--- src/rtl/keyvalue_cam.sv ---
// keyvalue_cam: key/value CAM behind a pipelined-bus style request port.
// One request per IDLE -> SEARCH -> RESP pass; response pulses for one cycle.
// Optional macro: KEYVALUE_DUP_UPDATE_EN (write to an existing key updates it
// in place; otherwise every write allocates a new entry).
module keyvalue_cam #(
  parameter int KEY_W = 8,
  parameter int VAL_W = 8,
  parameter int DEPTH = 8,
  localparam int IDX_W = $clog2(DEPTH),
  localparam int CNT_W = IDX_W + 1,
  localparam int DAT_W = (VAL_W > IDX_W) ? VAL_W : IDX_W
) (
  input  logic             sys_clk,
  input  logic             sys_rst_n,
  input  logic             CYC_i,
  input  logic             STB_i,
  input  logic             WE_i,
  input  logic             DEL_i,
  input  logic [KEY_W-1:0] ADR_i,
  input  logic [VAL_W-1:0] DAT_i,
  output logic             ACK_o,
  output logic             ERR_o,
  output logic             STALL_o,
  output logic [DAT_W-1:0] DAT_o,
  output logic             FULL_o,
  output logic [CNT_W-1:0] COUNT_o
);

  typedef enum logic [1:0] {IDLE, SEARCH, RESP} state_t;

  state_t state, state_nxt;

  logic             valid [DEPTH];
  logic [KEY_W-1:0] keys  [DEPTH];
  logic [VAL_W-1:0] vals  [DEPTH];

  logic [KEY_W-1:0] req_key;
  logic [VAL_W-1:0] req_val;
  logic             req_we;
  logic             req_del;

  logic             hit;
  logic [IDX_W-1:0] hit_idx;
  logic             free_found;
  logic [IDX_W-1:0] free_idx;
  logic             wr_hit;

  // State register
  always_ff @(posedge sys_clk or negedge sys_rst_n) begin
    if (!sys_rst_n) state <= IDLE;
    else            state <= state_nxt;
  end

  // Next-state logic; a dropped CYC_i during SEARCH abandons the request
  always_comb begin
    state_nxt = state;
    case (state)
      IDLE:    if (CYC_i && STB_i) state_nxt = SEARCH;
      SEARCH:  state_nxt = CYC_i ? RESP : IDLE;
      RESP:    state_nxt = IDLE;
      default: state_nxt = IDLE;
    endcase
  end

  assign STALL_o = (state != IDLE);

  // Parallel key match and free-slot search, lowest index wins
  always_comb begin
    hit        = 1'b0;
    hit_idx    = '0;
    free_found = 1'b0;
    free_idx   = '0;
    for (int unsigned i = 0; i < DEPTH; i++) begin
      if (!hit && valid[i] && (keys[i] == req_key)) begin
        hit     = 1'b1;
        hit_idx = IDX_W'(i);
      end
      if (!free_found && !valid[i]) begin
        free_found = 1'b1;
        free_idx   = IDX_W'(i);
      end
    end
  end

  // Whether a write may update an existing entry instead of allocating
  always_comb begin
`ifdef KEYVALUE_DUP_UPDATE_EN
    wr_hit = hit;
`else
    wr_hit = 1'b0;
`endif
  end

  // Request capture, storage update and response registration
  always_ff @(posedge sys_clk or negedge sys_rst_n) begin
    if (!sys_rst_n) begin
      for (int unsigned i = 0; i < DEPTH; i++) begin
        valid[i] <= 1'b0;
        keys[i]  <= '0;
        vals[i]  <= '0;
      end
      req_key <= '0;
      req_val <= '0;
      req_we  <= 1'b0;
      req_del <= 1'b0;
      ACK_o   <= 1'b0;
      ERR_o   <= 1'b0;
      DAT_o   <= '0;
      FULL_o  <= 1'b0;
      COUNT_o <= '0;
    end else begin
      ACK_o <= 1'b0;
      ERR_o <= 1'b0;
      case (state)
        IDLE: begin
          if (CYC_i && STB_i) begin
            req_key <= ADR_i;
            req_val <= DAT_i;
            req_we  <= WE_i;
            req_del <= DEL_i;
          end
        end
        SEARCH: begin
          if (CYC_i) begin
            if (req_we) begin
              if (wr_hit) begin
                vals[hit_idx] <= req_val;
                DAT_o         <= DAT_W'(hit_idx);
                ACK_o         <= 1'b1;
              end else if (free_found) begin
                valid[free_idx] <= 1'b1;
                keys[free_idx]  <= req_key;
                vals[free_idx]  <= req_val;
                DAT_o           <= DAT_W'(free_idx);
                ACK_o           <= 1'b1;
                COUNT_o         <= COUNT_o + CNT_W'(1);
                FULL_o          <= (COUNT_o == CNT_W'(DEPTH - 1));
              end else begin
                DAT_o <= '0;
                ERR_o <= 1'b1;
              end
            end else if (req_del) begin
              if (hit) begin
                valid[hit_idx] <= 1'b0;
                DAT_o          <= DAT_W'(hit_idx);
                ACK_o          <= 1'b1;
                COUNT_o        <= COUNT_o - CNT_W'(1);
                FULL_o         <= 1'b0;
              end else begin
                DAT_o <= '0;
                ERR_o <= 1'b1;
              end
            end else begin
              if (hit) begin
                DAT_o <= DAT_W'(vals[hit_idx]);
                ACK_o <= 1'b1;
              end else begin
                DAT_o <= '0;
                ERR_o <= 1'b1;
              end
            end
          end
        end
        default: ;
      endcase
    end
  end

endmodule

--- config.mk ---
export PLATFORM = ihp-sg13g2
export DESIGN_NAME = keyvalue_cam
export DESIGN_NICKNAME = d
export VERILOG_FILES = /design/src/rtl/keyvalue_cam.sv
export SDC_FILE = /design/constraint.sdc
export NUM_CORES = 1
export LEC_CHECK = 0
export BUFFER_PORTS_ARGS = -buffer_cell sg13g2_buf_2
export CORE_MARGIN = 22
export CORE_UTILIZATION = 50
export CTS_CLUSTER_DIAMETER = 60
export DETAILED_ROUTE_END_ITERATION = 10
export GPL_ROUTABILITY_DRIVEN = 1
export HOLD_SLACK_MARGIN = 0.03
export MAX_ROUTING_LAYER = Metal4
export PLACE_DENSITY = 0.69
export SYNTH_ARGS = -nofsm -noshare
export SYNTH_HDL_FRONTEND = slang
export SYNTH_SLANG_ARGS = --single-unit
--- constraint.sdc ---
create_clock -name sys_clk -period 2.29 [get_ports sys_clk]
set_clock_uncertainty 0.15 [all_clocks]
set_input_delay 0.229 -clock sys_clk [delete_from_list [all_inputs] [get_ports sys_clk]]
set_output_delay 0.229 -clock sys_clk [all_outputs]
set_load 0.01 [all_outputs]
# Yosys cells after proc, flatten, opt, wreduce, memory -nomap -nowiden
# Index checks and enable logic that the tools add are counted.
[totals]
ff_bits = 171
latchBits = 0
ramBits = 0
rom_bits = 0
input_bits = 22
out_inout_bits = 16
wordCells = 181
memories = 0
[op_classes]
n_addsub = 2
n_mul = 0
div = 0
magnitude_cmp = 4
eq_ne = 12
n_shift = 0
muxes = 71
bitwise = 5
n_reduce_logical = 53
[ops]
columns = ["op", "n"]
rows = [
  ["$bwmux 64", 2],
  ["$mux 8", 10],
  ["$eq 8x8->1", 8],
  ["$mux 3", 14],
  ["$mux 1", 34],
  ["$logic_and 1x1->1", 25],
  ["$bmux 8 s3", 1],
  ["$demux 8 s3", 1],
  ["$logic_not 1->1", 20],
  ["$mux 4", 4],
  ["$and 8x8->8", 1],
  ["$ge 4x4->1 const B", 2],
  ["$lt 4x1->1 const B", 2],
  ["$not 3->4", 2],
  ["$not 8->8", 1],
  ["$or 8x8->8", 1],
  ["$demux 1 s3", 2],
  ["$reduce_bool 2->1", 3],
  ["$reduce_and 5->1", 1],
  ["$add 4x1->4 const B", 1],
  ["$eq 4x3->1 const B", 1],
  ["$mux 2", 2],
  ["$pmux 2 s2", 1],
  ["$reduce_and 2->1", 2],
  ["other kinds (6)", 6],
]

# Depth between registers and ports, before layout
# Gate-level depths: netlist (run 1).
[logic_depth]
ltp_word = 41
mapped_depth = 13
depth_no_buf = 10

# Worst setup path before layout (run 1)
# Ideal clock, no wire load.
[synth_path]
path_type = "register to register"
from = "reg req_key[3]"
to = "reg DAT_o[1]"
setup_ns = 0.125
arrival_ns = 1.542
t_required_ns = 2.015
setup_slack_ns = 0.474
stages_incl_launch_ff = 13
n_path_buf = 3
synth_period_minus_slack_ns = 1.816
cell_sequence = "dfrbpq_1 -> buf_8 -> xor2_1 -> nor4_2 -> nand4_1 -> and4_1 -> buf_4 -> nand3_1 -> and2_1 -> buf_2 -> mux2_1 -> a221oi_1 -> o21ai_1"
[synth_via]
elab_chain_len = 38
elab_cells_between_ends = 53
classes_between = "8 x eq/ne; 22 x mux; 1 x bitwise; 22 x reduce/logical"
[synth_lines]
columns = ["item", "line_no", "rtl"]
rows = [
  ["from (decl)", "37", "logic [KEY_W-1:0] req_key;"],
  ["from (signal assigned)", "117", "req_key <= ADR_i;"],
  ["$eq 8x8->1", "74", "if (!hit && valid[i] && (keys[i] == req_key)) begin"],
  ["$logic_and 1x1->1", "74", ""],
  ["$mux 1", "74", ""],
  ["$logic_not 1->1", "74", ""],
  ["$logic_and 1x1->1 (2 in series)", "74", ""],
  ["$mux 1", "74", ""],
  ["$logic_not 1->1", "74", ""],
  ["$logic_and 1x1->1 (2 in series)", "74", ""],
  ["(+18 left out)", "-", ""],
  ["$logic_and 1x1->1 (2 in series)", "74", ""],
  ["$mux 3", "74", ""],
  ["$not 3->4 (implied by the code)", "155", "DAT_o <= DAT_W'(vals[hit_idx]);"],
  ["$bmux 8 s3", "155", ""],
  ["$mux 8 (implied by the code) (2 in series)", "155", ""],
  ["$mux 8", "154", "if (hit) begin"],
  ["$mux 8 (*)", "142", "end else if (req_del) begin"],
  ["$mux 8 (*)", "125", "if (req_we) begin"],
  ["to (signal assigned)", "128", "DAT_o <= DAT_W'(hit_idx);"],
  ["to (signal assigned)", "145", "DAT_o <= DAT_W'(hit_idx);"],
  ["to (signal assigned)", "155", ""],
  ["to (decl)", "24", "output logic [DAT_W-1:0] DAT_o,"],
]
# Mark *: on every way between the ends. The rest lies on a longest branch, timed or not. The select of a mux whose other input is x is not followed.
# A chain may end at the register's enable or synchronous reset.

# Worst setup path in the final report (run 1)
[layout_path]
from = "reg req_key[1]"
to = "reg DAT_o[2]"
# Same word-level chain as after synthesis.

==> results.py, run 1 <==
metrics = {
    "place": {
        "dp_hpwl_um": 20600,
        "dpl_cell_area_um2": 15700,
        "dpl_worst_slack_ns": -0.00589,
        "portBuffers": 37,
        "place_congestion": 0.645,
    },
    "logic_synthesis": {
        "ys_warn_count": 1,
        "synth_seq_cells": 171,
        "synth_top_cell_by_area": "dfrbpq_1",
        "synth.avg_cell_area_um2": 21.0,
        "syn_nets": 750,
        "ys.flop_type": "dfrbpq_1",
        "synth.top_cell.area_share": 0.547,
        "synth.cell_area_um2": 15300,
        "synth-seq-area-share": 0.547,
        "ys_top_cells_by_area": "dfrbpq_1 55%, mux2_1 16%, xnor2_1 3.8%",
        "yosysUniqueCellTypes": 36,
        "synthMostInstantiatedCell": "dfrbpq_1",
        "synth.top_cells.by_count": "171 x dfrbpq_1, 135 x mux2_1, 64 x nand2_1",
        "synthCells": 728,
    },
    "pwr": {
        "p_comb_frac": 0.122,
        "ir_drop_uv": 10900,
        "intPower_mw": 7.34,
        "power_frac_seq": 0.543,
        "p_sw_frac": 0.194,
        "cellLeakagePower_nw": 922,
        "power_per_cell_area_nw_per_um2": 512,
        "pwr-share-clk": 0.335,
        "power_mw": 9.11,
        "p_switching_mw": 1.77,
    },
    "global_routing": {
        "grt_first_pass_wirelength_um": 43400,
        "grt_max_degree": 17,
        "overflow": 0,
        "antenna_found_initial": 0,
        "grt_pass1_vias": 6275,
        "grtUsageTotal": 0.109,
    },
    "final_layout": {
        "final_area_um2": 17800,
        "final_nets": 912,
        "drive_above_1_share": 0.149,
        "area.growth.synth_to_final_pct": 16.2,
        "fill_cells": 1475,
        "antenna_cells": 0,
    },
    "outcome": {
        "outcome": "finished, violations left",
        "violations": "fanout limit",
    },
    "clock_network": {
        "cts_buffer_depth": 3,
        "cts_made_buffers": 49,
        "htree_levels": 5,
        "clock_latency_ns": 0.37,
        "clk_pin_slew_ns": 0.03,
        "root_buffer": "buf_8",
        "cts_tree": "built",
        "cts_num_sinks": 171,
    },
    "setup_path": {
        "arrival_ns": 2.25,
        "crit_type": "register to register",
        "cp-start-kind": "register",
        "cp-end-kind": "register",
        "crit_required_ns": 2.35,
        "crit_fanout": 8,
    },
    "floorplan": {
        "start_util": 0.504,
        "design.core.area_um2": 30400,
        "dieArea_um2": 47900,
        "chipHeight_um": 219,
        "ioPinCount": 38,
        "tap_cells": 0,
        "row_count": 46,
        "chipWidth_um": 219,
    },
    "sta": {
        "fin_ws_ns": 0.101,
        "drv_fanout": 1,
        "finalMaxSlewViolations": 0,
        "finalSetupViolCount": 0,
        "tightest_slew_ns": 0.563,
        "rsz0062_at_grt": "false",
        "fmax_mhz": 457,
        "relSlewSlack": 0.775,
        "fin_hold_ws_ns": 0.0698,
        "hold_viol": 0,
        "fin_tns_setup_ns": 0,
        "finalCritPeriodShare": 0.956,
        "fin_crit_ns": 2.19,
    },
    "routing": {
        "drt_wl_total_um": 27900,
        "wire_per_inst_um": 31.0,
        "postRouteAntennaNets": 0,
        "routed_via_density": 6.55,
        "metal4WireLength_um": 587,
        "first_pass_iters": 5,
        "wl_metal3_um": 12700,
        "routedLengthmetal2_um": 14600,
        "vias": 5885,
        "dr.first_iter.drc_count": 299,
        "drc": 0,
    },
    "min_path": {
        "worstHoldPathType": "primary input to register",
    },
    "job": {
        "maxCapViolations": 0,
    },
}
cells by family after synthesis:
group / synth area share
simple gates: 0.107
mux: 0.173
flops: 0.547
compound gates: 0.0467
buf+inv: 0.0609
xor+xnor: 0.0654
flip-flops by register name, summed over array words and instances (netlist names):
| signal | flops |
|---|---|
| FULL_o | 1 |
| state | 2 |
| req_we | 1 |
| COUNT_o | 4 |
| ERR_o | 1 |
| DAT_o | 8 |
| keys | 64 |
| req_del | 1 |
| req_key | 8 |
| ACK_o | 1 |
| valid | 8 |
| vals | 64 |
| req_val | 8 |
critical path, stage by stage (launching register included):
cell	delay, ns
dfrbpq_2	0.21
buf_8	0.10
xor2_1	0.11
nor4_2	0.23
nand4_1	0.22
buf_1	0.12
a221oi_1	0.19
a21oi_2	0.12
buf_4	0.13
buf_2	0.12
nor2b_2	0.05
a221oi_1	0.08
nor4_1	0.19
power by group through the flow:
stage                     registers, mW  logic (mW)  clock network [mW]
final                              4.94        1.11                3.05
after global routing               4.98        1.22                3.20
after CTS                          4.94        1.09                3.07
after detailed placement           4.97        1.06                   0
after global placement             4.95        1.04                   0
after floorplan                    4.85       0.870                   0
placed cells by master, fill, tap and decap left out, types with 14 or more instances in the layout:
master / n
dfrbpq_1: 164
mux2_1: 135
buf_1: 88
nand2_1: 64
buf_2: 59
inv_1: 44
xnor2_1: 40
o21ai_1: 38
buf_8: 34
xor2_1: 29
dlygate4sd3_1: 20
nand3_1: 19
nor2_1: 19
buf_16: 16
a22oi_1: 15
nand4_1: 14
layout make-up:
cell class / instances / area, um2 / area share
Sequential cell: 171 / 8390 / 0.472
Multi-Input combinational cell: 460 / 6030 / 0.339
Timing Repair Buffer: 174 / 1610 / 0.0906
Clock buffer: 49 / 1500 / 0.0846
Inverter: 34 / 187 / 0.0105
Clock inverter: 11 / 59.9 / 0.00337
path summary, 6_finish.rpt:
path	startpoint	end	slack [ns]	cells past startpoint
min in group asynchronous	sys_rst_n	req_val[1]	0.33	2
worst min register to register	COUNT_o[3]	COUNT_o[3]	0.14	1
worst max register to register	req_key[1]	DAT_o[2]	0.10	12
worst min-delay path	STB_i	state[0]	0.07	3
worst max-delay path	req_key[1]	DAT_o[2]	0.10	12
max in group asynchronous	sys_rst_n	valid[1]	0.85	5
layer usage:
metal | GRT usage | vias to the layer above | share of wire
Metal1 | - | 2976 | -
Metal2 | 0.192 | 2809 | 0.52
Metal3 | 0.128 | 100 | 0.46
Metal4 | 0.00111 | 0 | 0.021
Metal5 | - | - | 0
timing repair:
item	CTS	global route
setup endpoints to repair	1	31
gates resized for setup	2	15
pin swaps	1	12
hold endpoints to repair	22	0
hold buffers	20	0
setup buffers	0	9
per-stage QoR:
stage | instances | utilization
after detailed placement | 810 | 0.518
final | 899 | 0.585
after global placement | 810 | 0.518
after CTS | 890 | 0.581
after global routing | 899 | 0.585
after floorplan | 728 | -
Power figures use the tool's default switching activity.
==> run 2: changes to the inputs <==
Settings changed: GPL_TIMING_DRIVEN set to 0.
==> results.py, run 2 (synthesis gave the netlist of run 1 again) <==
metrics = {
    "floorplan": {
        "tap_cells": 0,
        "dieArea_um2": 47900,
        "chipWidth_um": 219,
        "row_count": 46,
        "start_util": 0.504,
        "design.core.area_um2": 30400,
        "ioPinCount": 38,
        "chipHeight_um": 219,
    },
    "global_routing": {
        "antenna_found_initial": 0,
        "grtUsageTotal": 0.122,
        "grt_max_degree": 17,
        "overflow": 0,
        "grt_pass1_vias": 6609,
        "grt_first_pass_wirelength_um": 48100,
    },
    "routing": {
        "drc": 0,
        "metal4WireLength_um": 1150,
        "wire_per_inst_um": 33.5,
        "routed_via_density": 6.61,
        "vias": 6191,
        "routedLengthmetal2_um": 15900,
        "postRouteAntennaNets": 0,
        "wl_metal3_um": 14300,
        "drt_wl_total_um": 31400,
        "first_pass_iters": 4,
        "dr.first_iter.drc_count": 309,
    },
    "sta": {
        "finalMaxSlewViolations": 0,
        "fmax_mhz": 455,
        "finalSetupViolCount": 0,
        "hold_viol": 0,
        "fin_ws_ns": 0.0913,
        "drv_fanout": 1,
        "finalCritPeriodShare": 0.960,
        "tightest_slew_ns": 0.384,
        "fin_crit_ns": 2.20,
        "relSlewSlack": 0.847,
        "fin_tns_setup_ns": 0,
    },
    "place": {
        "dpl_worst_slack_ns": -0.437,
        "dpl_cell_area_um2": 16200,
        "place_inst": 838,
        "dp_hpwl_um": 22700,
        "place_congestion": 0.617,
        "portBuffers": 37,
    },
    "pwr": {
        "intPower_mw": 7.43,
        "cellLeakagePower_nw": 888,
        "p_switching_mw": 1.86,
        "ir_drop_uv": 7350,
        "p_sw_frac": 0.200,
        "power_frac_seq": 0.522,
        "power_per_cell_area_nw_per_um2": 504,
        "p_comb_frac": 0.146,
        "pwr-share-clk": 0.332,
        "power_mw": 9.29,
    },
    "clock_network": {
        "cts_tree": "built",
        "htree_levels": 5,
        "clock_latency_ns": 0.38,
        "cts_num_sinks": 171,
        "cts_made_buffers": 49,
        "clk_pin_slew_ns": 0.03,
        "root_buffer": "buf_8",
        "cts_buffer_depth": 3,
    },
    "setup_path": {
        "cp-end-kind": "register",
        "critPathBufInv": 5,
        "crit_required_ns": 2.39,
        "cp_cell_sequence": "buf_8 -> xor2_1 -> nor4_2 -> nand4_1 -> buf_1 -> and4_1 -> buf_4 -> nand3_1 -> buf_4 -> and2_1 -> buf_2 -> mux2_1 -> a221oi_1 -> o21ai_1",
        "crit_type": "register to register",
        "reg2reg_slack_ns": 0.09,
        "critPathMaxStageDelay_ns": 0.21,
        "cp-start-kind": "register",
        "critical-path-slowest-cell": "nor4_2",
        "crit_fanout": 8,
        "arrival_ns": 2.30,
        "cp_common_cell": "buf_4",
        "critPathTopFamily": "simple AND/OR/NAND/NOR gates",
    },
    "job": {
        "maxCapViolations": 0,
    },
    "final_layout": {
        "final_area_um2": 18400,
        "drive_above_1_share": 0.177,
        "final_common_cell": "dfrbpq_1",
        "final_nets": 950,
        "area.growth.synth_to_final_pct": 20.5,
        "fin_cells": 937,
        "antenna_cells": 0,
        "layout_common_cells": "171 x dfrbpq_1, 135 x mux2_1, 97 x buf_1",
        "reg.largest.list": "keys x64, vals x64",
    },
    "outcome": {
        "outcome": "finished, violations left",
        "violations": "fanout limit",
    },
    "min_path": {
        "worstHoldPathType": "primary input to register",
    },
}
run 2: cell type report:
class,count,area (um2)
clock inverter,11,59.9
fill,1476,11900
clock buffer,49,1500
inverter,34,187
sequential,171,8380
timing repair buffer,149,1460
multi-input combinational,460,6090
buffer,63,760
run 2: through the flow:
stage               hold WS, ns  utilization
finish                    0.102        0.607
detailed placement        0.136        0.532
CTS                      0.0727        0.598
global route             0.0788        0.607
floorplan                 0.131            -
global placement          0.131        0.515
run 2: worst register-to-register path: stages (launching register included):
cell	delay, ns
dfrbpq_1	0.18
buf_8	0.10
xor2_1	0.12
nor4_2	0.21
nand4_1	0.20
buf_1	0.12
and4_1	0.09
buf_4	0.09
nand3_1	0.05
buf_4	0.10
and2_1	0.08
buf_2	0.16
mux2_1	0.20
a221oi_1	0.14
o21ai_1	0.09
run 2: per-layer routing:
metal   global-route usage  vias to the layer above  part of all wire
Metal5                   -                        -                 0
Metal4             0.00437                        0             0.037
Metal3               0.144                      165              0.46
Metal2               0.212                     2968              0.51
Metal1                   -                     3058                 -
run 2: timing repair:
item                       4_1_cts  5_1_grt
hold buffers                    18        0
setup buffers                    7       14
pin swaps                        8       15
resized for setup               20       27
cloned                           0        0
hold endpoints to repair        18        0
setup endpoints to repair       52       55
run 2: path summary, 6_finish.rpt:
check	startpoint	to	cells past startpoint
min reg2reg	COUNT_o[3]	COUNT_o[3]	1
min	CYC_i	DAT_o[4]	5
max	req_key[7]	DAT_o[1]	14
max reg2reg	req_key[7]	DAT_o[1]	14
max in group asynchronous	sys_rst_n	vals[46]	6
min in group asynchronous	sys_rst_n	keys[9]	3
run 2: power by group through the flow:
| stage | sequential, mW | clock (mW) | combinational (mW) |
|---|---|---|---|
| after detailed placement | 4.88 | 0 | 1.27 |
| after CTS | 4.85 | 3.09 | 1.31 |
| final | 4.85 | 3.08 | 1.36 |
| after floorplan | 4.85 | 0 | 0.870 |
| after global routing | 4.88 | 3.23 | 1.47 |
| after global placement | 4.89 | 0 | 1.17 |
==> run 3: changes to the inputs <==
Clock period 2.29 ns to 2.7 ns, I/O delays scaled along.
==> results.py, run 3 (synthesis gave the netlist of run 1 again) <==
metrics = {
    "sta": {
        "finalMaxSlewViolations": 0,
        "finalSetupViolCount": 0,
        "fin_crit_ns": 2.50,
        "rsz0062_at_grt": "true",
        "fin_hold_ws_ns": 0.140,
        "relSlewSlack": 0.844,
        "fmax_mhz": 400,
        "tightest_slew_ns": 0.391,
        "drv_fanout": 1,
        "finalCritPeriodShare": 0.926,
        "hold_viol": 0,
        "fin_tns_setup_ns": 0,
    },
    "global_routing": {
        "grt_max_degree": 17,
        "grtUsageTotal": 0.122,
        "overflow": 0,
        "antenna_found_initial": 0,
        "grt_first_pass_wirelength_um": 47800,
        "grt_pass1_vias": 6542,
    },
    "setup_path": {
        "crit_fanout": 8,
        "arrival_ns": 2.60,
        "r2r-start": "req_key[7]",
        "crit_type": "register to register",
        "ff2ff_path_depth": 16,
        "r2r_end": "DAT_o[6]",
        "crit_required_ns": 2.80,
        "cp-end-kind": "register",
        "cp-start-kind": "register",
        "reg2reg_slack_ns": 0.20,
    },
    "pwr": {
        "p_switching_mw": 1.56,
        "p_sw_frac": 0.198,
        "intPower_mw": 6.28,
        "ir_drop_uv": 5030,
        "power_per_cell_area_nw_per_um2": 433,
        "pwr-share-clk": 0.333,
        "cellLeakagePower_nw": 904,
        "p_comb_frac": 0.142,
        "power_frac_seq": 0.525,
    },
    "clock_network": {
        "cts_made_buffers": 49,
        "cts_buffer_depth": 3,
        "cts_tree": "built",
        "htree_levels": 5,
        "root_buffer": "buf_8",
        "clk_pin_slew_ns": 0.03,
        "cts_num_sinks": 171,
        "clock_latency_ns": 0.37,
    },
    "min_path": {
        "worstHoldPathType": "primary input to register",
        "min_delay_path_depth": 5,
        "hp-start": "CYC_i",
        "min_to": "DAT_o[4]",
    },
    "final_layout": {
        "ff_latch_area_um2": 8380,
        "final_common_cell": "dfrbpq_1",
        "drive_above_1_share": 0.149,
        "final_nets": 933,
        "area.growth.synth_to_final_pct": 18.2,
        "fill_cells": 1487,
        "fin_cells": 920,
        "multi_input_area_um2": 6010,
        "reg.largest.list": "keys x64, vals x64",
        "antenna_cells": 0,
        "layout_common_cells": "171 x dfrbpq_1, 135 x mux2_1, 99 x buf_1",
    },
    "outcome": {
        "outcome": "finished, violations left",
        "violations": "fanout limit",
    },
    "floorplan": {
        "row_count": 46,
        "chipHeight_um": 219,
        "start_util": 0.504,
        "ioPinCount": 38,
        "design.core.area_um2": 30400,
        "dieArea_um2": 47900,
        "chipWidth_um": 219,
        "tap_cells": 0,
    },
    "routing": {
        "wl_metal3_um": 14200,
        "metal4WireLength_um": 1190,
        "routed_via_density": 6.60,
        "vias": 6070,
        "drc": 0,
        "dr.first_iter.drc_count": 332,
        "routedLengthmetal2_um": 15400,
        "top_layer": "Metal4",
        "postRouteAntennaNets": 0,
        "drt_wl_total_um": 30800,
        "wire_per_inst_um": 33.5,
        "first_pass_iters": 4,
    },
    "place": {
        "place_congestion": 0.617,
        "portBuffers": 37,
        "dp_hpwl_um": 22700,
        "place_inst": 838,
    },
    "job": {
        "maxCapViolations": 0,
    },
}
run 3: changes by cell type in the layout (fill, tap and decap cells not counted), moves of 2 or more:
cell	delta
buf_4	-13
nor3_1	+6
nor3_2	-6
buf_2	-3
buf_8	-3
buf_1	+2
nor4_1	+2
nor4_2	-2
run 3: how the worst max path moves through the flow:
| stage | from | to | slack, ns | depth (start not counted) |
|---|---|---|---|---|
| 3_5_place_dp | req_key[6] | DAT_o[6] | -0.03 | 15 |
| 5_1_grt | req_key[2] | DAT_o[2] | -0.004 | 14 |
| 2_1_floorplan | req_key[3] | DAT_o[1] | 0.88 | 12 |
| 4_1_cts | req_key[6] | DAT_o[6] | 0.08 | 15 |
| 6_report | req_key[7] | DAT_o[6] | 0.20 | 16 |
| 3_3_place_gp | sys_rst_n | FULL_o | -0.01 | 1 |
run 3: repair_timing:
item | in CTS | in global routing
hold buffers | 18 | 0
hold endpoints to repair | 18 | 0
pin swaps | 0 | 2
setup endpoints to repair | 2 | 11
setup buffers | 0 | 4
gates resized for setup | 1 | 4
run 3: layer usage:
metal	vias up	track usage
Metal4	0	0.00437
Metal1	3024	-
Metal5	-	-
Metal3	171	0.143
Metal2	2875	0.211
run 3: power groups by stage:
stage	clock network, mW	registers [mW]	logic, mW
5_1_grt	2.74	4.14	1.21
6_report	2.61	4.11	1.11
4_1_cts	2.62	4.11	1.10
3_3_place_gp	0	4.14	0.995
2_1_floorplan	0	4.11	0.738
3_5_place_dp	0	4.14	1.08
run 3: area by class of cell:
| cell class | instances | share of cell area |
|---|---|---|
| flip-flops and latches | 171 | 0.463 |
| multi-input cells | 460 | 0.332 |
| clock buffers | 49 | 0.0831 |
| repair buffers | 132 | 0.0666 |
| plain buffers | 63 | 0.0412 |
| inverters | 34 | 0.0103 |
| clock inverters | 11 | 0.00331 |
run 3: through the flow:
step,cell area [um2],utilization,setup slack (ns),power (mW)
2_1_floorplan,15300,-,0.884,4.85
3_3_place_gp,15600,0.515,-0.0128,5.14
3_5_place_dp,16200,0.532,-0.0269,5.22
4_1_cts,18000,0.593,0.0766,7.84
5_1_grt,18100,0.595,-0.00364,8.09
6_report,18100,0.595,0.199,7.84
run 3: critical path: stages (launching register included):
cell	delay, ns
dfrbpq_1	0.19
buf_8	0.10
buf_4	0.09
buf_1	0.18
xnor2_1	0.14
nand3_1	0.10
buf_4	0.10
nor2_1	0.07
a221oi_1	0.12
a21oi_2	0.14
buf_4	0.13
buf_1	0.19
buf_4	0.16
buf_2	0.16
mux4_1	0.26
nand2_1	0.04
nand2_1	0.05
